This design was run with modified .lib files in place of the original ASAP7 PDK's. Gate delays, capacitances and power were changed (see the excerpt below), so these are not the results of the original ASAP7. The PDK's .lef, .gds and wire RC files are unchanged.

==> src/rtl/jtag_tap_pkg.sv <==
// Shared TAP definitions: the state encoding, the instruction register width,
// the opcodes and the IR capture pattern.
package jtag_tap_pkg;

  localparam int unsigned IR_W = 4;

  typedef enum logic [3:0] {
    ST_TLR   = 4'h0,
    ST_RTI   = 4'h1,
    ST_SELDR = 4'h2,
    ST_CAPDR = 4'h3,
    ST_SHDR  = 4'h4,
    ST_EX1DR = 4'h5,
    ST_PDR   = 4'h6,
    ST_EX2DR = 4'h7,
    ST_UPDR  = 4'h8,
    ST_SELIR = 4'h9,
    ST_CAPIR = 4'hA,
    ST_SHIR  = 4'hB,
    ST_EX1IR = 4'hC,
    ST_PIR   = 4'hD,
    ST_EX2IR = 4'hE,
    ST_UPIR  = 4'hF
  } tap_state_e;

  localparam logic [IR_W-1:0] IR_EXTEST         = 4'b0000;
  localparam logic [IR_W-1:0] IR_SAMPLE_PRELOAD = 4'b0001;
  localparam logic [IR_W-1:0] IR_IDCODE         = 4'b0010;
  localparam logic [IR_W-1:0] IR_USERCODE       = 4'b0011;
  localparam logic [IR_W-1:0] IR_DEBUG          = 4'b1000;
  localparam logic [IR_W-1:0] IR_BYPASS         = 4'b1111;

  localparam logic [IR_W-1:0] IR_CAPTURE        = 4'b0101;

endpackage

==> src/rtl/universal_jtag_tap_core.sv <==
// IEEE 1149.1-style TAP controller: 16-state FSM, 4-bit IR, IDCODE/USERCODE/BYPASS
// data registers and an external DEBUG chain whose serial output is muxed onto TDO.
module universal_jtag_tap_core
  import jtag_tap_pkg::*;
#(
  parameter              TECHNOLOGY    = "Generic",
  parameter logic [31:0] JTAG_IDCODE   = 32'h0000_0DDD,
  parameter logic [31:0] JTAG_USERCODE = 32'h0000_0000
) (
  input  logic jtag_tck,
  input  logic jtag_trstn,
  input  logic power_on_resetn,
  input  logic jtag_tms,
  input  logic jtag_tdi,
  output logic jtag_tdo,
  output logic jtag_tdo_oe,
  output logic tap_tck,
  output logic tap_TestLogicReset,
  output logic tap_CaptureDR,
  output logic tap_ShiftDR,
  output logic tap_PauseDR,
  output logic tap_UpdateDR,
  output logic dbg_sel,
  output logic dbg_tdi,
  input  logic dbg_tdo
);

  logic            rst_n;
  tap_state_e      state_q, state_d;
  logic [IR_W-1:0] ir_q, ir_d;
  logic [IR_W-1:0] ir_sr_q, ir_sr_d;
  logic [31:0]     idcode_sr_q, idcode_sr_d;
  logic [31:0]     usercode_sr_q, usercode_sr_d;
  logic            bypass_q, bypass_d;
  logic            tdo_q, tdo_d;
  logic            tdo_oe_q, tdo_oe_d;

  assign rst_n = jtag_trstn & power_on_resetn;

  // Only the generic cell exists; any other selection falls back to a pass-through.
  if (TECHNOLOGY == "Generic") begin : g_tck_generic
    assign tap_tck = jtag_tck;
  end else begin : g_tck_fallback
    assign tap_tck = jtag_tck;
  end

  always_comb begin
    state_d = state_q;
    case (state_q)
      ST_TLR:   state_d = jtag_tms ? ST_TLR   : ST_RTI;
      ST_RTI:   state_d = jtag_tms ? ST_SELDR : ST_RTI;
      ST_SELDR: state_d = jtag_tms ? ST_SELIR : ST_CAPDR;
      ST_CAPDR: state_d = jtag_tms ? ST_EX1DR : ST_SHDR;
      ST_SHDR:  state_d = jtag_tms ? ST_EX1DR : ST_SHDR;
      ST_EX1DR: state_d = jtag_tms ? ST_UPDR  : ST_PDR;
      ST_PDR:   state_d = jtag_tms ? ST_EX2DR : ST_PDR;
      ST_EX2DR: state_d = jtag_tms ? ST_UPDR  : ST_SHDR;
      ST_UPDR:  state_d = jtag_tms ? ST_SELDR : ST_RTI;
      ST_SELIR: state_d = jtag_tms ? ST_TLR   : ST_CAPIR;
      ST_CAPIR: state_d = jtag_tms ? ST_EX1IR : ST_SHIR;
      ST_SHIR:  state_d = jtag_tms ? ST_EX1IR : ST_SHIR;
      ST_EX1IR: state_d = jtag_tms ? ST_UPIR  : ST_PIR;
      ST_PIR:   state_d = jtag_tms ? ST_EX2IR : ST_PIR;
      ST_EX2IR: state_d = jtag_tms ? ST_UPIR  : ST_SHIR;
      ST_UPIR:  state_d = jtag_tms ? ST_SELDR : ST_RTI;
      default:  state_d = ST_TLR;
    endcase
  end

  always_comb begin
    ir_d          = ir_q;
    ir_sr_d       = ir_sr_q;
    idcode_sr_d   = idcode_sr_q;
    usercode_sr_d = usercode_sr_q;
    bypass_d      = bypass_q;
    case (state_q)
      ST_TLR:   ir_d    = IR_IDCODE;
      ST_CAPIR: ir_sr_d = IR_CAPTURE;
      ST_SHIR:  ir_sr_d = {jtag_tdi, ir_sr_q[IR_W-1:1]};
      ST_UPIR:  ir_d    = ir_sr_q;
      ST_CAPDR: begin
        idcode_sr_d   = JTAG_IDCODE;
        usercode_sr_d = JTAG_USERCODE;
        bypass_d      = 1'b0;
      end
      ST_SHDR: begin
        case (ir_q)
          IR_IDCODE:   idcode_sr_d   = {jtag_tdi, idcode_sr_q[31:1]};
          IR_USERCODE: usercode_sr_d = {jtag_tdi, usercode_sr_q[31:1]};
          IR_DEBUG:    ;
          default:     bypass_d      = jtag_tdi;
        endcase
      end
      default: ;
    endcase
  end

  // TDO holds its last value outside the shift states.
  always_comb begin
    tdo_d    = tdo_q;
    tdo_oe_d = (state_q == ST_SHIR) || (state_q == ST_SHDR);
    if (state_q == ST_SHIR) begin
      tdo_d = ir_sr_q[0];
    end else if (state_q == ST_SHDR) begin
      case (ir_q)
        IR_IDCODE:   tdo_d = idcode_sr_q[0];
        IR_USERCODE: tdo_d = usercode_sr_q[0];
        IR_DEBUG:    tdo_d = dbg_tdo;
        default:     tdo_d = bypass_q;
      endcase
    end
  end

  always_ff @(posedge jtag_tck) begin
    if (!rst_n) begin
      state_q       <= ST_TLR;
      ir_q          <= IR_IDCODE;
      ir_sr_q       <= '0;
      idcode_sr_q   <= '0;
      usercode_sr_q <= '0;
      bypass_q      <= 1'b0;
    end else begin
      state_q       <= state_d;
      ir_q          <= ir_d;
      ir_sr_q       <= ir_sr_d;
      idcode_sr_q   <= idcode_sr_d;
      usercode_sr_q <= usercode_sr_d;
      bypass_q      <= bypass_d;
    end
  end

  always_ff @(negedge jtag_tck) begin
    if (!rst_n) begin
      tdo_q    <= 1'b0;
      tdo_oe_q <= 1'b0;
    end else begin
      tdo_q    <= tdo_d;
      tdo_oe_q <= tdo_oe_d;
    end
  end

  assign jtag_tdo           = tdo_q;
  assign jtag_tdo_oe        = tdo_oe_q;
  assign tap_TestLogicReset = (state_q == ST_TLR);
  assign tap_CaptureDR      = (state_q == ST_CAPDR);
  assign tap_ShiftDR        = (state_q == ST_SHDR);
  assign tap_PauseDR        = (state_q == ST_PDR);
  assign tap_UpdateDR       = (state_q == ST_UPDR);
  assign dbg_sel            = (ir_q == IR_DEBUG);
  assign dbg_tdi            = jtag_tdi;

endmodule

==> config.mk <==
export PLATFORM = asap7
export DESIGN_NAME = universal_jtag_tap_core
export DESIGN_NICKNAME = d
export VERILOG_FILES = /design/src/rtl/jtag_tap_pkg.sv /design/src/rtl/universal_jtag_tap_core.sv
export SDC_FILE = /design/constraint.sdc
export NUM_CORES = 1
export LEC_CHECK = 0
export ABC_AREA = 1
export BC_NLDM_LIB_FILES = /design/modified/asap7sc7p5t_AO_RVT_FF_nldm_211120.lib /design/modified/asap7sc7p5t_INVBUF_RVT_FF_nldm_220122.lib /design/modified/asap7sc7p5t_OA_RVT_FF_nldm_211120.lib /design/modified/asap7sc7p5t_SIMPLE_RVT_FF_nldm_211120.lib /design/modified/asap7sc7p5t_SEQ_RVT_FF_nldm_220123.lib
export BUFFER_PORTS_ARGS = -buffer_cell BUFx3_ASAP7_75t_R
export CORE_UTILIZATION = 50
export CORNER = BC
export CTS_BUF_LIST = BUFx8_ASAP7_75t_R
export DETAILED_ROUTE_END_ITERATION = 7
export PLACE_DENSITY = 0.69
export SETUP_SLACK_MARGIN = 40.0
export SYNTH_ARGS = -nofsm -noshare
export SYNTH_HDL_FRONTEND = slang
export SYNTH_SLANG_ARGS = --single-unit
==> constraint.sdc <==
# times in ps, capacitances in fF
create_clock -name jtag_tck -period 190 [get_ports jtag_tck]
set_input_delay 19 -clock jtag_tck [delete_from_list [all_inputs] [get_ports jtag_tck]]
set_output_delay 19 -clock jtag_tck [all_outputs]
set_load 2 [all_outputs]
==> asap7_excerpts/config.mk <==
# Excerpt of asap7/config.mk
# A value set with ?= is a default, which the design's own settings replace.
export DONT_USE_CELLS          = *x1p*_ASAP7* *xp*_ASAP7*
export DONT_USE_CELLS          += SDF* ICG*
export IO_PLACER_H             ?= M4
export IO_PLACER_V             ?= M5
export MIN_ROUTING_LAYER       ?= M2
export MIN_CLK_ROUTING_LAYER   ?= M4
export MAX_ROUTING_LAYER       ?= M7
==> asap7_excerpts/tech.lef <==
# Excerpt of asap7/lef/asap7_tech_1x_201209.lef
LAYER M1
  TYPE ROUTING ;
  DIRECTION VERTICAL ;
  PITCH 0.036 ;
  WIDTH 0.018 ;
END M1
LAYER M2
  TYPE ROUTING ;
  DIRECTION HORIZONTAL ;
  WIDTH 0.018 ;
  PITCH 0.045 0.036 ;
END M2
LAYER M3
  TYPE ROUTING ;
  DIRECTION VERTICAL ;
  PITCH 0.036 ;
  WIDTH 0.018 ;
END M3
LAYER M4
  TYPE ROUTING ;
  DIRECTION HORIZONTAL ;
  PITCH 0.048 ;
  WIDTH 0.024 ;
END M4
LAYER M5
  TYPE ROUTING ;
  DIRECTION VERTICAL ;
  PITCH 0.048 ;
  WIDTH 0.024 ;
END M5
LAYER M6
  TYPE ROUTING ;
  DIRECTION HORIZONTAL ;
  PITCH 0.064 ;
  WIDTH 0.032 ;
END M6
LAYER M7
  TYPE ROUTING ;
  DIRECTION VERTICAL ;
  PITCH 0.064 ;
  WIDTH 0.032 ;
  TYPE ROUTING ;
  DIRECTION VERTICAL ;
END M7
# Excerpt of asap7/lef/asap7sc7p5t_28_R_1x_220121a.lef
SITE asap7sc7p5t
  CLASS CORE ;
  SIZE 0.054 BY 0.270 ;
END asap7sc7p5t
==> asap7_excerpts/setRC.tcl <==
# Excerpt of asap7/setRC.tcl
# Resistance in kohm and capacitance in fF, per um of wire. Final timing uses extracted values instead.
set_layer_rc -layer M2 -resistance 4.62311E-02 -capacitance 1.84542E-01
set_layer_rc -layer M3 -resistance 3.63251E-02 -capacitance 1.53955E-01
set_layer_rc -layer M4 -resistance 2.03083E-02 -capacitance 1.89434E-01
set_layer_rc -layer M5 -resistance 1.93005E-02 -capacitance 1.71593E-01
set_layer_rc -layer M6 -resistance 1.18619E-02 -capacitance 1.76146E-01
set_layer_rc -layer M7 -resistance 1.25311E-02 -capacitance 1.47030E-01
set_wire_rc -signal -resistance 3.23151E-02 -capacitance 1.73323E-01
set_wire_rc -clock -resistance 5.13971E-02 -capacitance 1.44549E-01
==> asap7_excerpts/modified/cells.lib <==
/* Modified .lib (not the original ASAP7 values) */
/* Excerpt of the modified library that the flow read. It holds, for a selection of cell families,
   the type with the most total area after synthesis of the first run. The tables are samples, cut
   to their first index points. All files have the units and conditions of the first. Everything
   else is left out. */
/* /design/modified/asap7sc7p5t_AO_RVT_FF_nldm_211120.lib (modified) */
library (asap7sc7p5t_AO_RVT_FF_nldm_211120) {
  delay_model : table_lookup;
  capacitive_load_unit (1,ff);
  leakage_power_unit : "1pW";
  time_unit : "1ps";
  voltage_unit : "1V";
  nom_voltage : 0.77;
  lu_table_template (delay_template_7x7_x1) {
    variable_1 : input_net_transition;
    variable_2 : total_output_net_capacitance;
  }
  cell (AO21x1_ASAP7_75t_R) {
    area : 0.08748;
    leakage_power () {
      value : 72.9934;
    }
    pin (Y) {
      direction : output;
      function : "(A1 * A2) + (B)";
      timing () {
        related_pin : "A1";
        timing_sense : positive_unate;
        timing_type : combinational;
        cell_rise (delay_template_7x7_x1) {
          index_1 ("5, 10");
          index_2 ("0.72, 1.44, 2.88");
          values ( \
            "12.6747, 15.0129, 19.201", \
            "13.5772, 15.9192, 20.1017" \
          );
        }
      }
    }
    pin (A1) {
      direction : input;
      capacitance : 0.601408;
    }
    pin (A2) {
      direction : input;
      capacitance : 0.615148;
    }
    pin (B) {
      direction : input;
      capacitance : 0.615429;
    }
  }
}
/* /design/modified/asap7sc7p5t_INVBUF_RVT_FF_nldm_220122.lib (modified) */
library (asap7sc7p5t_INVBUF_RVT_FF_nldm_211120) {
  lu_table_template (delay_template_7x7_x1) {
    variable_1 : input_net_transition;
    variable_2 : total_output_net_capacitance;
  }
  cell (BUFx6f_ASAP7_75t_R) {
    area : 0.1458;
    leakage_power () {
      value : 224.4;
    }
    pin (Y) {
      direction : output;
      function : "A";
      timing () {
        related_pin : "A";
        timing_sense : positive_unate;
        timing_type : combinational;
        cell_rise (delay_template_7x7_x1) {
          index_1 ("5, 10, 20");
          index_2 ("2.88, 5.76");
          values ( \
            "12.5212, 14.4237", \
            "14.2858, 16.1787", \
            "17.1252, 19.0401" \
          );
        }
      }
    }
    pin (A) {
      direction : input;
      capacitance : 1.0532;
    }
  }
  cell (INVx1_ASAP7_75t_R) {
    area : 0.04374;
    leakage_power () {
      value : 21.8529;
    }
    pin (Y) {
      direction : output;
      function : "!A";
      timing () {
        related_pin : "A";
        timing_sense : negative_unate;
        timing_type : combinational;
        cell_rise (delay_template_7x7_x1) {
          index_1 ("5, 10");
          index_2 ("0.72, 1.44");
          values ( \
            "3.29476, 4.54755", \
            "4.23236, 5.61434" \
          );
        }
      }
    }
    pin (A) {
      direction : input;
      capacitance : 0.533298;
    }
  }
}
/* /design/modified/asap7sc7p5t_OA_RVT_FF_nldm_211120.lib (modified) */
library (asap7sc7p5t_OA_RVT_FF_nldm_211120) {
  lu_table_template (delay_template_7x7_x1) {
    variable_1 : input_net_transition;
    variable_2 : total_output_net_capacitance;
  }
  power_lut_template (power_template_7x7_x1) {
    variable_1 : input_transition_time;
    variable_2 : total_output_net_capacitance;
  }
  cell (OAI21x1_ASAP7_75t_R) {
    area : 0.11664;
    leakage_power () {
      value : 76.9227;
    }
    pin (Y) {
      direction : output;
      function : "(!A1 * !A2) + (!B)";
      timing () {
        related_pin : "A1";
        timing_sense : negative_unate;
        timing_type : combinational;
        cell_rise (delay_template_7x7_x1) {
          index_1 ("5, 10");
          index_2 ("0.72, 1.44");
          values ( \
            "5.71808, 7.15503", \
            "6.84714, 8.26155" \
          );
        }
      }
      internal_power () {
        related_pin : "B";
        when : "(!A1 * A2)";
        rise_power (power_template_7x7_x1) {
          index_1 ("5, 10");
          index_2 ("0.72, 1.44");
          values ( \
            "0.515581, 0.52555", \
            "0.503637, 0.509652" \
          );
        }
      }
    }
    pin (A1) {
      direction : input;
      capacitance : 1.12768;
    }
    pin (A2) {
      direction : input;
      capacitance : 0.981817;
    }
    pin (B) {
      direction : input;
      capacitance : 1.25479;
    }
  }
}
/* /design/modified/asap7sc7p5t_SIMPLE_RVT_FF_nldm_211120.lib (modified) */
library (asap7sc7p5t_SIMPLE_RVT_FF_nldm_250407) {
  lu_table_template (delay_template_7x7) {
    variable_1 : input_net_transition;
    variable_2 : total_output_net_capacitance;
  }
  power_lut_template (power_template_7x7) {
    variable_1 : input_transition_time;
    variable_2 : total_output_net_capacitance;
  }
  cell (AND2x2_ASAP7_75t_R) {
    area : 0.08748;
    cell_leakage_power : 65.8004;
    leakage_power () {
      value : 65.8004;
    }
    pin (Y) {
      direction : output;
      function : "(A * B)";
      timing () {
        related_pin : "A";
        timing_sense : positive_unate;
        timing_type : combinational;
        cell_rise (delay_template_7x7) {
          index_1 ("5, 10");
          index_2 ("1.44, 2.88, 5.76");
          values ( \
            "10.2619, 12.019, 15.0501", \
            "10.9468, 12.7023, 15.7294" \
          );
        }
      }
    }
    pin (A) {
      direction : input;
      capacitance : 0.554216;
    }
    pin (B) {
      direction : input;
      capacitance : 0.565471;
    }
  }
  cell (NAND2x1_ASAP7_75t_R) {
    area : 0.08748;
    cell_leakage_power : 58.4182;
    leakage_power () {
      value : 58.4182;
    }
    pin (Y) {
      direction : output;
      function : "(!A) + (!B)";
      timing () {
        related_pin : "A";
        timing_sense : negative_unate;
        timing_type : combinational;
        cell_rise (delay_template_7x7) {
          index_1 ("5, 10");
          index_2 ("0.72, 1.44");
          values ( \
            "8.22024, 10.3426", \
            "9.95762, 12.0927" \
          );
        }
      }
    }
    pin (A) {
      direction : input;
      capacitance : 0.873974;
    }
    pin (B) {
      direction : input;
      capacitance : 0.875246;
    }
  }
  cell (NOR2x1_ASAP7_75t_R) {
    area : 0.08748;
    cell_leakage_power : 35.3221;
    leakage_power () {
      value : 35.3221;
    }
    pin (Y) {
      direction : output;
      function : "(!A * !B)";
      timing () {
        related_pin : "A";
        timing_sense : negative_unate;
        timing_type : combinational;
        cell_rise (delay_template_7x7) {
          index_1 ("5, 10");
          index_2 ("0.72, 1.44, 2.88");
          values ( \
            "5.28561, 6.75721, 9.63547", \
            "6.23502, 7.75359, 10.6463" \
          );
        }
      }
      internal_power () {
        related_pin : "B";
        rise_power (power_template_7x7) {
          index_1 ("5, 10");
          index_2 ("0.72, 1.44, 2.88");
          values ( \
            "0.676021, 0.691644, 0.704209", \
            "0.658651, 0.671608, 0.688682" \
          );
        }
      }
    }
    pin (A) {
      direction : input;
      capacitance : 0.904235;
    }
    pin (B) {
      direction : input;
      capacitance : 0.916478;
    }
  }
  cell (OR2x6_ASAP7_75t_R) {
    area : 0.17496;
    cell_leakage_power : 199.364;
    leakage_power () {
      value : 199.364;
    }
    pin (Y) {
      direction : output;
      function : "(A) + (B)";
      timing () {
        related_pin : "A";
        timing_sense : positive_unate;
        timing_type : combinational;
        cell_rise (delay_template_7x7) {
          index_1 ("5, 10");
          index_2 ("2.88, 5.76");
          values ( \
            "10.6152, 11.9701", \
            "11.729, 13.0808" \
          );
        }
      }
    }
    pin (A) {
      direction : input;
      capacitance : 1.14635;
    }
    pin (B) {
      direction : input;
      capacitance : 1.14146;
    }
  }
}
/* /design/modified/asap7sc7p5t_SEQ_RVT_FF_nldm_220123.lib (modified) */
library (asap7sc7p5t_SEQ_RVT_FF_nldm_220123) {
  lu_table_template (delay_template_7x7) {
    variable_1 : input_net_transition;
    variable_2 : total_output_net_capacitance;
  }
  power_lut_template (passive_power_template_7x1) {
    variable_1 : input_transition_time;
  }
  cell (DFFHQNx1_ASAP7_75t_R) {
    area : 0.2916;
    leakage_power () {
      value : 152.205;
    }
    pin (QN) {
      direction : output;
      function : "IQN";
      timing () {
        related_pin : "CLK";
        timing_sense : non_unate;
        timing_type : rising_edge;
        cell_rise (delay_template_7x7) {
          index_1 ("5, 10");
          index_2 ("0.72, 1.44, 2.88");
          values ( \
            "24.3035, 26.7021, 30.6237", \
            "25.436, 27.8059, 31.732" \
          );
        }
      }
    }
    pin (CLK) {
      direction : input;
      capacitance : 0.52723;
      internal_power () {
        when : "(!D * !QN)";
        fall_power (passive_power_template_7x1) {
          index_1 ("5, 10, 20");
          values ( \
            "0.788333, 0.78197, 0.776306" \
          );
        }
      }
    }
    pin (D) {
      direction : input;
      capacitance : 0.627563;
    }
    ff (IQN,IQNN) {
      clocked_on : "CLK";
      next_state : "!D";
    }
  }
}
(results with the modified .lib)
# Cells and area after synthesis of the first run, for the excerpt's cell types
# synth_cells_by_type
lib_cell,count,area_um2
DFFHQNx1,77,22.453
NOR2x1,99,8.661
OAI21x1,74,8.631
INVx1,109,4.768
AND2x2,41,3.587
NAND2x1,16,1.400
BUFx6f,8,1.166
AO21x1,9,0.787
OR2x6,1,0.175
other types (21),94,10.148
all cells,528,61.775

(results with the modified .lib)
==> results of run 1 <==
==> Yosys cell counts, drive strengths merged (4+ instances only) <==
cell / count
NOR2: 104
AND2: 42
AO21: 9
NOR3: 4
NAND2: 17
DFFHQN: 77
AND3: 21
INV: 130
BUF: 29
AOI21: 6
OAI21: 74
==> per-stage QoR <==
step | power [W] | cell area (um^2) | setup TNS (ps) | setup slack [ps]
2_1_floorplan | 0.0007740 | 63.76 | -14.52 | -9.010
3_3_place_gp | 0.0007781 | 65.71 | -0.7353 | -0.7353
3_5_place_dp | 0.0007785 | 65.71 | -1.868 | -1.868
4_1_cts | 0.001455 | 77.97 | -77.96 | -39.07
5_1_grt | 0.001484 | 80.20 | -90.60 | -43.94
6_report | 0.001455 | 80.20 | -79.52 | -38.36
==> final timing paths <==
check                                       to  slack [ps]  depth (start not counted)
worst max-delay path               jtag_tdo_oe         -38                          2
worst min-delay path                state_q[0]           2                          6
worst max register to register        jtag_tdo          -4                          6
worst min register to register  idcode_sr_q[2]          31                          3
==> placed cells by master, fill, tap and decap left out, types with 7 or more instances in the layout <==
cell and n:
NOR2x2 38, AND2x4 35, BUFx6f 33, BUFx2 7, INVx2 25, NAND2x1 15
BUFx8 11, AND3x1 17, DFFHQNx1 74, INVx1 103, AO21x1 8, NOR2x1 66
BUFx12f 12, OAI21x1 74, BUFx3 35
==> worst max-delay path: stages, from the launching register on <==
cell      delay [ps]
DFFLQNx1          30
INVx1              5
BUFx6f            13
==> report_power, final <==
part / switching [W] / leakage (nW) / internal (W)
Sequential: 0.00000141 / 13.3 / 0.000677
Clock: 0.000276 / 2.25 / 0.000418
Combinational: 0.0000414 / 35.8 / 0.0000397
Total: 0.000319 / 51.4 / 0.00114
==> cell families after synthesis <==
logic type / share of synthesized area (%)
simple gates: 28.86
buf+inv: 15.74
compound gates: 18.10
flops: 37.29
==> area by class of cell <==
cell class / instances / area, um^2 / area share [%]
well taps: 80 / 2.333 / 2.909
inverters: 130 / 6.124 / 7.635
multi-input cells: 293 / 33.97 / 42.36
clock buffers: 13 / 2.449 / 3.054
repair buffers: 86 / 11.12 / 13.87
flip-flops and latches: 79 / 23.08 / 28.78
clock inverters: 7 / 1.123 / 1.400
==> flip-flops by register name, indices dropped and copies added, names as in the netlist <==
name	count
bypass_q	1
jtag_tdo	1
idcode_sr_q	32
state_q	4
ir_sr_q	4
usercode_sr_q	32
jtag_tdo_oe	1
ir_q	4
==> layer usage <==
layer | routed length (um) | vias up | GRT usage [%] | part of all wire [%]
M7 | 0 | - | 0 | 0
M6 | 0 | 0 | 0 | 0
M5 | 21 | 0 | 2.610 | 2.0
M4 | 59 | 25 | 3.096 | 5.7
M3 | 530 | 121 | 15.27 | 51
M2 | 425 | 2147 | 16.09 | 41
M1 | - | 1718 | - | -
==> timing repair <==
item / 4_1_cts / 5_1_grt
hold endpoints to repair: 10 / 0
gates cloned: 7 / 1
setup buffers: 25 / 12
resized for setup: 120 / 18
pin swaps: 23 / 15
hold buffers: 7 / 0
setup endpoints to repair: 75 / 81
==> run_results.csv, run 1 <==
group,metric,value,unit
status,status,"finished, violations left",
status,violations,"negative setup slack",
critical_path,arrival,209,ps
logic_synthesis,ys_warn_count,1,
sta,tightest_slew,115.6,ps
logic_synthesis,ys_seq_elements,79,
final_layout,n_antenna_cell,0,
critical_path,end_kind,"primary output",
grt,grt_pass1_wl,1.714,mm
grt,grt_pass1_vias,3948,
power_and_ir_drop,leakage,51.36,nW
sta,hold_ws,2.016,ps
grt,grt_overflow,0,
critical_path,path_max_fanout,1,
critical_path,r2r-start,"state_q[3]",
final_layout,final_nets,609,
final_layout,drive_gt1_share,37.83,%
grt,track_usage,7.591,%
detailed_routing,finalWirelength,1.037,mm
clocking,clk_pin_slew_worst_paths,15,ps
floorplan,die_height,13.12,um
logic_synthesis,synthFlopType,"DFFHQNx1",
power_and_ir_drop,powerDensity,18140,mW/mm^2
placed_design,port-buffer-count,15,
final_layout,syn_to_final_growth,29.83,%
clocking,insertion_delay,64,ps
floorplan,chipWidth,13.12,um
logic_synthesis,yosys-top-cells-area,"DFFHQNx1, NOR2x1, OAI21x1, INVx1, AND2x2",
floorplan,rows,40,
sta,maxSlewViolCount,0,
logic_synthesis,ys_seq_area_share,37.29,%
hold_path,hp-class,"in -> reg",
detailed_routing,via_count,4011,
sta,rsz0062_at_grt,"yes",
sta,max-slew-margin-rel,63.88,%
clocking,cts_tree,"built",
final_layout,utilization,67.09,%
detailed_routing,drt_pass1_iterations,2,
placed_design,place.gp.congestion,0.4853,
detailed_routing,routedWlPerCell,1.507,um
logic_synthesis,avgSynthCellArea,0.1170,um^2
final_layout,nFillCells,584,
sta,setup_ws,-38.36,ps
critical_path,worst_setup_path_start_kind,"flop",
floorplan,initial_core_util,51.67,%
critical_path,critical_path_class,"reg -> out",
critical_path,critPathLaunch,"jtag_tdo_oe",
detailed_routing,drcViolationCount,0,
final_layout,layoutNonFillerInstCount,688,
sta,setup_viol,3,
logic_synthesis,synth_top_area_share,36.35,%
grt,grt_max_degree,39,
logic_synthesis,synth.largest_area_cell,"DFFHQNx1",
sta,hold_violations,0,
hold_path,min_from,"jtag_tms",
placed_design,dp.cells,617,
power_and_ir_drop,ir_drop,21090,uV
logic_synthesis,synth.distinct_cells,30,
placed_design,hpwl,594.1,um
logic_synthesis,synth_fp_nets,534,
floorplan,fp.coreArea,119.6,um^2
run,maxCapViolations,0,
detailed_routing,antenna_left,0,
detailed_routing,via_per_inst,5.830,
critical_path,required,171,ps
logic_synthesis,synthArstFlopShare,0,%
sta,skew,3.114,ps
logic_synthesis,syn_area,61.78,um^2
detailed_routing,drtIter0Drc,47,
floorplan,io_pins,16,
floorplan,die_area,172.0,um^2
logic_synthesis,synthCells,528,
Power figures use the tool's default switching activity.
==> inputs of run 2 (changes only) <==
--- a/config.mk
+++ b/config.mk
@@ -7,12 +7,13 @@
 export LEC_CHECK = 0
 export ABC_AREA = 1
 export BC_NLDM_LIB_FILES = /design/modified/asap7sc7p5t_AO_RVT_FF_nldm_211120.lib /design/modified/asap7sc7p5t_INVBUF_RVT_FF_nldm_220122.lib /design/modified/asap7sc7p5t_OA_RVT_FF_nldm_211120.lib /design/modified/asap7sc7p5t_SIMPLE_RVT_FF_nldm_211120.lib /design/modified/asap7sc7p5t_SEQ_RVT_FF_nldm_220123.lib
-export BUFFER_PORTS_ARGS = -buffer_cell BUFx3_ASAP7_75t_R
 export CORE_UTILIZATION = 50
 export CORNER = BC
 export CTS_BUF_LIST = BUFx8_ASAP7_75t_R
 export DETAILED_ROUTE_END_ITERATION = 7
-export PLACE_DENSITY = 0.69
+export DONT_BUFFER_PORTS = 1
+export HOLD_SLACK_MARGIN = 5.0
+export PLACE_DENSITY = 0.68
 export SETUP_SLACK_MARGIN = 40.0
 export SYNTH_ARGS = -nofsm -noshare
 export SYNTH_HDL_FRONTEND = slang
(results with the modified .lib)
==> run_results.csv, run 2 (synthesized netlist as in run 1, its figures left out) <==
group,metric,value,unit
critical_path,critPathMaxStageDelay,29,ps
status,violations,"negative setup slack",
floorplan,initial_core_util,51.67,%
power_and_ir_drop,power_switching,0.0002582,W
final_layout,final_common_cell,"INVx1",
status,status,"finished, violations left",
hold_path,min_from,"jtag_tdi",
critical_path,r2r-start,"state_q[1]",
final_layout,final_cell_mix,"INVx1, OAI21x1, DFFHQNx1",
grt,grt_pass1_vias,3770,
detailed_routing,drcViolationCount,0,
critical_path,required,171,ps
placed_design,hpwl,602.9,um
hold_path,hp-class,"in -> reg",
final_layout,nFillCells,605,
power_and_ir_drop,clockPowerShare,39.5,%
sta,hold_violations,0,
final_layout,seq_area,23.08,um^2
detailed_routing,antenna_left,0,
final_layout,syn_to_final_growth,23.86,%
final_layout,n_antenna_cell,0,
run,maxCapViolations,0,
clocking,cts_buffers,9,
power_and_ir_drop,switching_share,21.05,%
hold_path,hold_end,"usercode_sr_q[31]",
floorplan,io_pins,16,
sta,tightest_slew,133.5,ps
critical_path,arrival,177,ps
critical_path,worst_setup_path_start_kind,"flop",
sta,max-slew-margin-rel,58.28,%
final_layout,reg.largest.list,"idcode_sr_q: 32 flops, usercode_sr_q: 32 flops",
critical_path,r2r_setup_slack,-0.8,ps
power_and_ir_drop,leakage,47.05,nW
floorplan,rows,40,
placed_design,dpl_cell_area,65.04,um^2
clocking,clock_sinks,79,
final_layout,multi_input_area,35.12,um^2
placed_design,port-buffer-count,0,
final_layout,drive_gt1_share,39.90,%
grt,track_usage,7.043,%
clocking,root_buffer,"BUFx8",
power_and_ir_drop,p_comb_share,5.1,%
power_and_ir_drop,powerDensity,16030,mW/mm^2
floorplan,chipWidth,13.12,um
sta,skew,2.491,ps
floorplan,fp.coreArea,119.6,um^2
sta,setup_viol,3,
detailed_routing,via_per_inst,5.777,
clocking,clk_pin_slew_worst_paths,14,ps
placed_design,dp_slack,-3.390,ps
critical_path,cp_top_family,"flip-flops",
sta,setup_ws,-5.650,ps
floorplan,die_height,13.12,um
clocking,h-tree-depth,3,
final_layout,stdcell_area,76.52,um^2
critical_path,crit_cells,1,
hold_path,hold-path-cell-count,4,
grt,grt_pass1_wl,1.610,mm
placed_design,place.gp.congestion,0.5128,
critical_path,critical_path_class,"reg -> out",
power_and_ir_drop,ir_drop,10920,uV
sta,setup_tns,-10.81,ps
sta,rsz0062_at_grt,"yes",
detailed_routing,finalWirelength,937,um
critical_path,path_cells,"INVx2",
floorplan,die_area,172.0,um^2
clocking,cts_tree,"built",
grt,grt_max_degree,65,
critical_path,end_kind,"primary output",
grt,grt_overflow,0,
critical_path,worst-path-buf-inv,1,
power_and_ir_drop,seqPwrFrac,55.4,%
clocking,cts_buffer_depth,2,
critical_path,r2r_cells,5,
detailed_routing,routedWlPerCell,1.422,um
power_and_ir_drop,total_power,0.001227,W
power_and_ir_drop,p_int,0.0009685,W
detailed_routing,via_count,3807,
clocking,insertion_delay,45,ps
critical_path,path_max_fanout,2,
final_layout,final_nets,580,
critical_path,slowest_stage,"DFFLQNx1",
detailed_routing,drt_pass1_iterations,2,
critical_path,r2r_end,"jtag_tdo",
sta,maxSlewViolCount,0,
detailed_routing,drtIter0Drc,40,
==> run 2: cell count changes in the layout (fill, tap and decap cells not counted), sizes merged <==
cell	delta
CKINVDC	-2
NAND2	-3
INV	+2
BUF	-26
==> run 2: area by class of cell <==
type | instances | area share, %
clock inverters | 7 | 0.5907
multi-input cells | 290 | 45.90
well taps | 80 | 3.049
inverters | 130 | 8.079
repair buffers | 64 | 10.16
flip-flops and latches | 79 | 30.16
clock buffers | 9 | 2.058
==> run 2: power by group through the flow <==
stage,Sequential (W),Combinational [W],Clock [W]
finish,0.000680,0.0000623,0.000485
global route,0.000679,0.0000650,0.000509
CTS,0.000680,0.0000594,0.000492
detailed placement,0.000702,0.0000514,0
global placement,0.000702,0.0000514,0
floorplan,0.000701,0.0000581,0.0000146
==> run 2: repair_timing <==
item	in CTS	in global routing
endpoints found under the hold margin	11	0
endpoints found under the setup margin	72	72
hold buffers	8	0
setup buffers	11	8
resized for setup	82	60
gates cloned	5	3
pin swaps	31	55
==> run 2: per-stage QoR <==
stage	hold WS, ps	std cells	util [%]
after detailed placement	19.00	608	54.40
after floorplan	24.26	528	-
after global placement	19.00	608	54.40
after CTS	5.157	648	60.76
final	7.485	659	64.00
after global routing	6.026	659	64.00
==> run 2: tightest hold or removal path, stage by stage <==
cell	delay (ps)
BUFx2	14
OA211x2	19
OAI21x1	5
INVx1	3
==> run 2: per-layer routing <==
metal / up-vias / global-route usage [%] / share of wire, % / wire length, um
M1: 1657 / - / - / -
M3: 112 / 14.20 / 50 / 470
M2: 2017 / 14.82 / 40 / 376
M6: 0 / 0 / 0 / 0
M4: 21 / 3.571 / 7.4 / 69
M5: 0 / 1.771 / 2.2 / 21
M7: - / 0 / 0 / 0
==> run 2: worst max-delay path by stage <==
| stage | from | end |
|---|---|---|
| after floorplan | state_q[3] | jtag_tdo |
| after global placement | ir_q[1] | jtag_tdo |
| after detailed placement | ir_q[1] | jtag_tdo |
| after CTS | jtag_tdo | jtag_tdo |
| after global routing | jtag_tdo | jtag_tdo |
| final | jtag_tdo | jtag_tdo |
==> inputs of run 3 (changes only) <==
--- a/config.mk
+++ b/config.mk
@@ -6,6 +6,7 @@
 export NUM_CORES = 1
 export LEC_CHECK = 0
 export ABC_AREA = 1
+export ABC_CLOCK_PERIOD_IN_PS = 190
 export BC_NLDM_LIB_FILES = /design/modified/asap7sc7p5t_AO_RVT_FF_nldm_211120.lib /design/modified/asap7sc7p5t_INVBUF_RVT_FF_nldm_220122.lib /design/modified/asap7sc7p5t_OA_RVT_FF_nldm_211120.lib /design/modified/asap7sc7p5t_SIMPLE_RVT_FF_nldm_211120.lib /design/modified/asap7sc7p5t_SEQ_RVT_FF_nldm_220123.lib
 export CORE_UTILIZATION = 50
 export CORNER = BC
@@ -13,7 +14,7 @@
 export DETAILED_ROUTE_END_ITERATION = 7
 export DONT_BUFFER_PORTS = 1
 export HOLD_SLACK_MARGIN = 5.0
-export PLACE_DENSITY = 0.68
+export PLACE_DENSITY = 0.78
 export SETUP_SLACK_MARGIN = 40.0
 export SYNTH_ARGS = -nofsm -noshare
 export SYNTH_HDL_FRONTEND = slang
(results with the modified .lib)
==> run_results.csv, run 3 (synthesized netlist as in run 1, its figures left out) <==
group,metric,value,unit
critical_path,critPathMaxStageDelay,30,ps
final_layout,seq_area,23.05,um^2
final_layout,final_common_cell,"INVx1",
power_and_ir_drop,leakage,44.17,nW
grt,grt_max_degree,55,
sta,setup_ws,-6.664,ps
final_layout,reg.largest.list,"idcode_sr_q: 32 flops, usercode_sr_q: 32 flops",
grt,track_usage,7.357,%
final_layout,final_nets,576,
floorplan,initial_core_util,51.67,%
critical_path,crit_cells,1,
clocking,cts_tree,"built",
hold_path,hold-path-cell-count,3,
detailed_routing,wl_m2,385,um
detailed_routing,finalWirelength,1.008,mm
critical_path,required,171,ps
placed_design,port-buffer-count,0,
clocking,h-tree-depth,3,
final_layout,syn_to_final_growth,22.63,%
critical_path,slowest_stage,"DFFLQNx1",
sta,skew,2.769,ps
final_layout,multi_input_area,33.84,um^2
detailed_routing,routedWlPerCell,1.539,um
critical_path,end_kind,"primary output",
critical_path,arrival,178,ps
sta,rsz0062_at_grt,"yes",
hold_path,hp-class,"in -> reg",
detailed_routing,drt_pass1_iterations,3,
clocking,cts_buffers,9,
detailed_routing,wl_m3,522,um
final_layout,layoutNonFillerInstCount,655,
power_and_ir_drop,ir_drop,6788,uV
floorplan,die_height,13.12,um
final_layout,nFillCells,494,
critical_path,worst-path-buf-inv,1,
detailed_routing,via_count,3880,
final_layout,utilization,63.37,%
floorplan,die_area,172.0,um^2
placed_design,dp.cells,606,
sta,max-slew-margin-rel,57.36,%
detailed_routing,via_per_inst,5.924,
detailed_routing,drcViolationCount,0,
clocking,cts_buffer_depth,2,
sta,hold_violations,0,
final_layout,drive_gt1_share,39.65,%
critical_path,path_max_fanout,2,
clocking,clk_pin_slew_worst_paths,14,ps
clocking,insertion_delay,46,ps
clocking,root_buffer,"BUFx8",
grt,grt_overflow,0,
sta,tightest_slew,136.4,ps
floorplan,io_pins,16,
critical_path,worst_setup_path_start_kind,"flop",
run,maxCapViolations,0,
grt,grt_pass1_vias,3713,
sta,setup_viol,3,
grt,grt_pass1_wl,1.670,mm
detailed_routing,drtIter0Drc,59,
placed_design,place.gp.congestion,0.5161,
floorplan,fp.coreArea,119.6,um^2
final_layout,final_cell_mix,"INVx1, DFFHQNx1, OAI21x1",
critical_path,r2r_cells,6,
detailed_routing,wl_m4,86,um
clocking,clock_sinks,79,
final_layout,n_antenna_cell,0,
floorplan,chipWidth,13.12,um
power_and_ir_drop,powerDensity,16770,mW/mm^2
detailed_routing,antenna_left,0,
floorplan,rows,40,
sta,maxSlewViolCount,0,
critical_path,path_cells,"INVx2",
status,violations,"negative setup slack",
power_and_ir_drop,total_power,0.001271,W
placed_design,dp_slack,-2.433,ps
critical_path,cp_top_family,"flip-flops",
critical_path,critical_path_class,"reg -> out",
status,status,"finished, violations left",
placed_design,hpwl,603.9,um
==> run 3: changes by cell type in the layout (fill, tap and decap cells not counted), sizes merged <==
cell     previous run  this run
INV               137       133
BUF                73        69
CKINVDC             0         4
==> run 3: layout make-up <==
type / instances / area share, %
timing repair buffer: 60 / 9.719
inverter: 130 / 8.083
tap: 80 / 3.079
sequential: 79 / 30.43
multi-input combinational: 290 / 44.67
clock inverter: 7 / 1.944
clock buffer: 9 / 2.079
==> run 3: through the flow <==
step / hold slack, ps / instance area (um^2) / setup TNS (ps)
after floorplan: 24.26 / 63.76 / -14.52
after global placement: 19.00 / 64.92 / -0.5508
after detailed placement: 19.00 / 64.92 / -2.433
after CTS: 7.273 / 73.98 / -15.42
after global routing: 8.970 / 75.76 / -21.97
final: 9.645 / 75.76 / -12.72
==> run 3: worst paths after layout <==
check	slack, ps	startpoint	to
worst max-delay path	-7	jtag_tdo	jtag_tdo
worst min-delay path	10	jtag_trstn	ir_q[1]
worst max register to register	-1	state_q[3]	jtag_tdo
worst min register to register	30	idcode_sr_q[2]	idcode_sr_q[2]
==> run 3: layer usage <==
metal	vias to the layer above	track usage [%]	part of all wire (%)
M2	2062	15.90	38
M7	-	0	0
M4	20	2.915	8.5
M1	1649	-	-
M6	0	0	0
M3	149	15.19	52
M5	0	1.747	1.4
==> run 3: repair_timing <==
item	4_1_cts	5_1_grt
cloned	8	1
gates resized for setup	87	17
hold endpoints to repair	14	0
hold buffers	7	0
setup buffers	10	7
pin swaps	38	22
endpoints found under the setup margin	73	76
==> run 3: power breakdown <==
part           leakage (nW)  switching [W]  internal, W
registers              13.2     0.00000127     0.000677
logic                  29.5      0.0000384    0.0000252
clock network          1.54       0.000250     0.000278
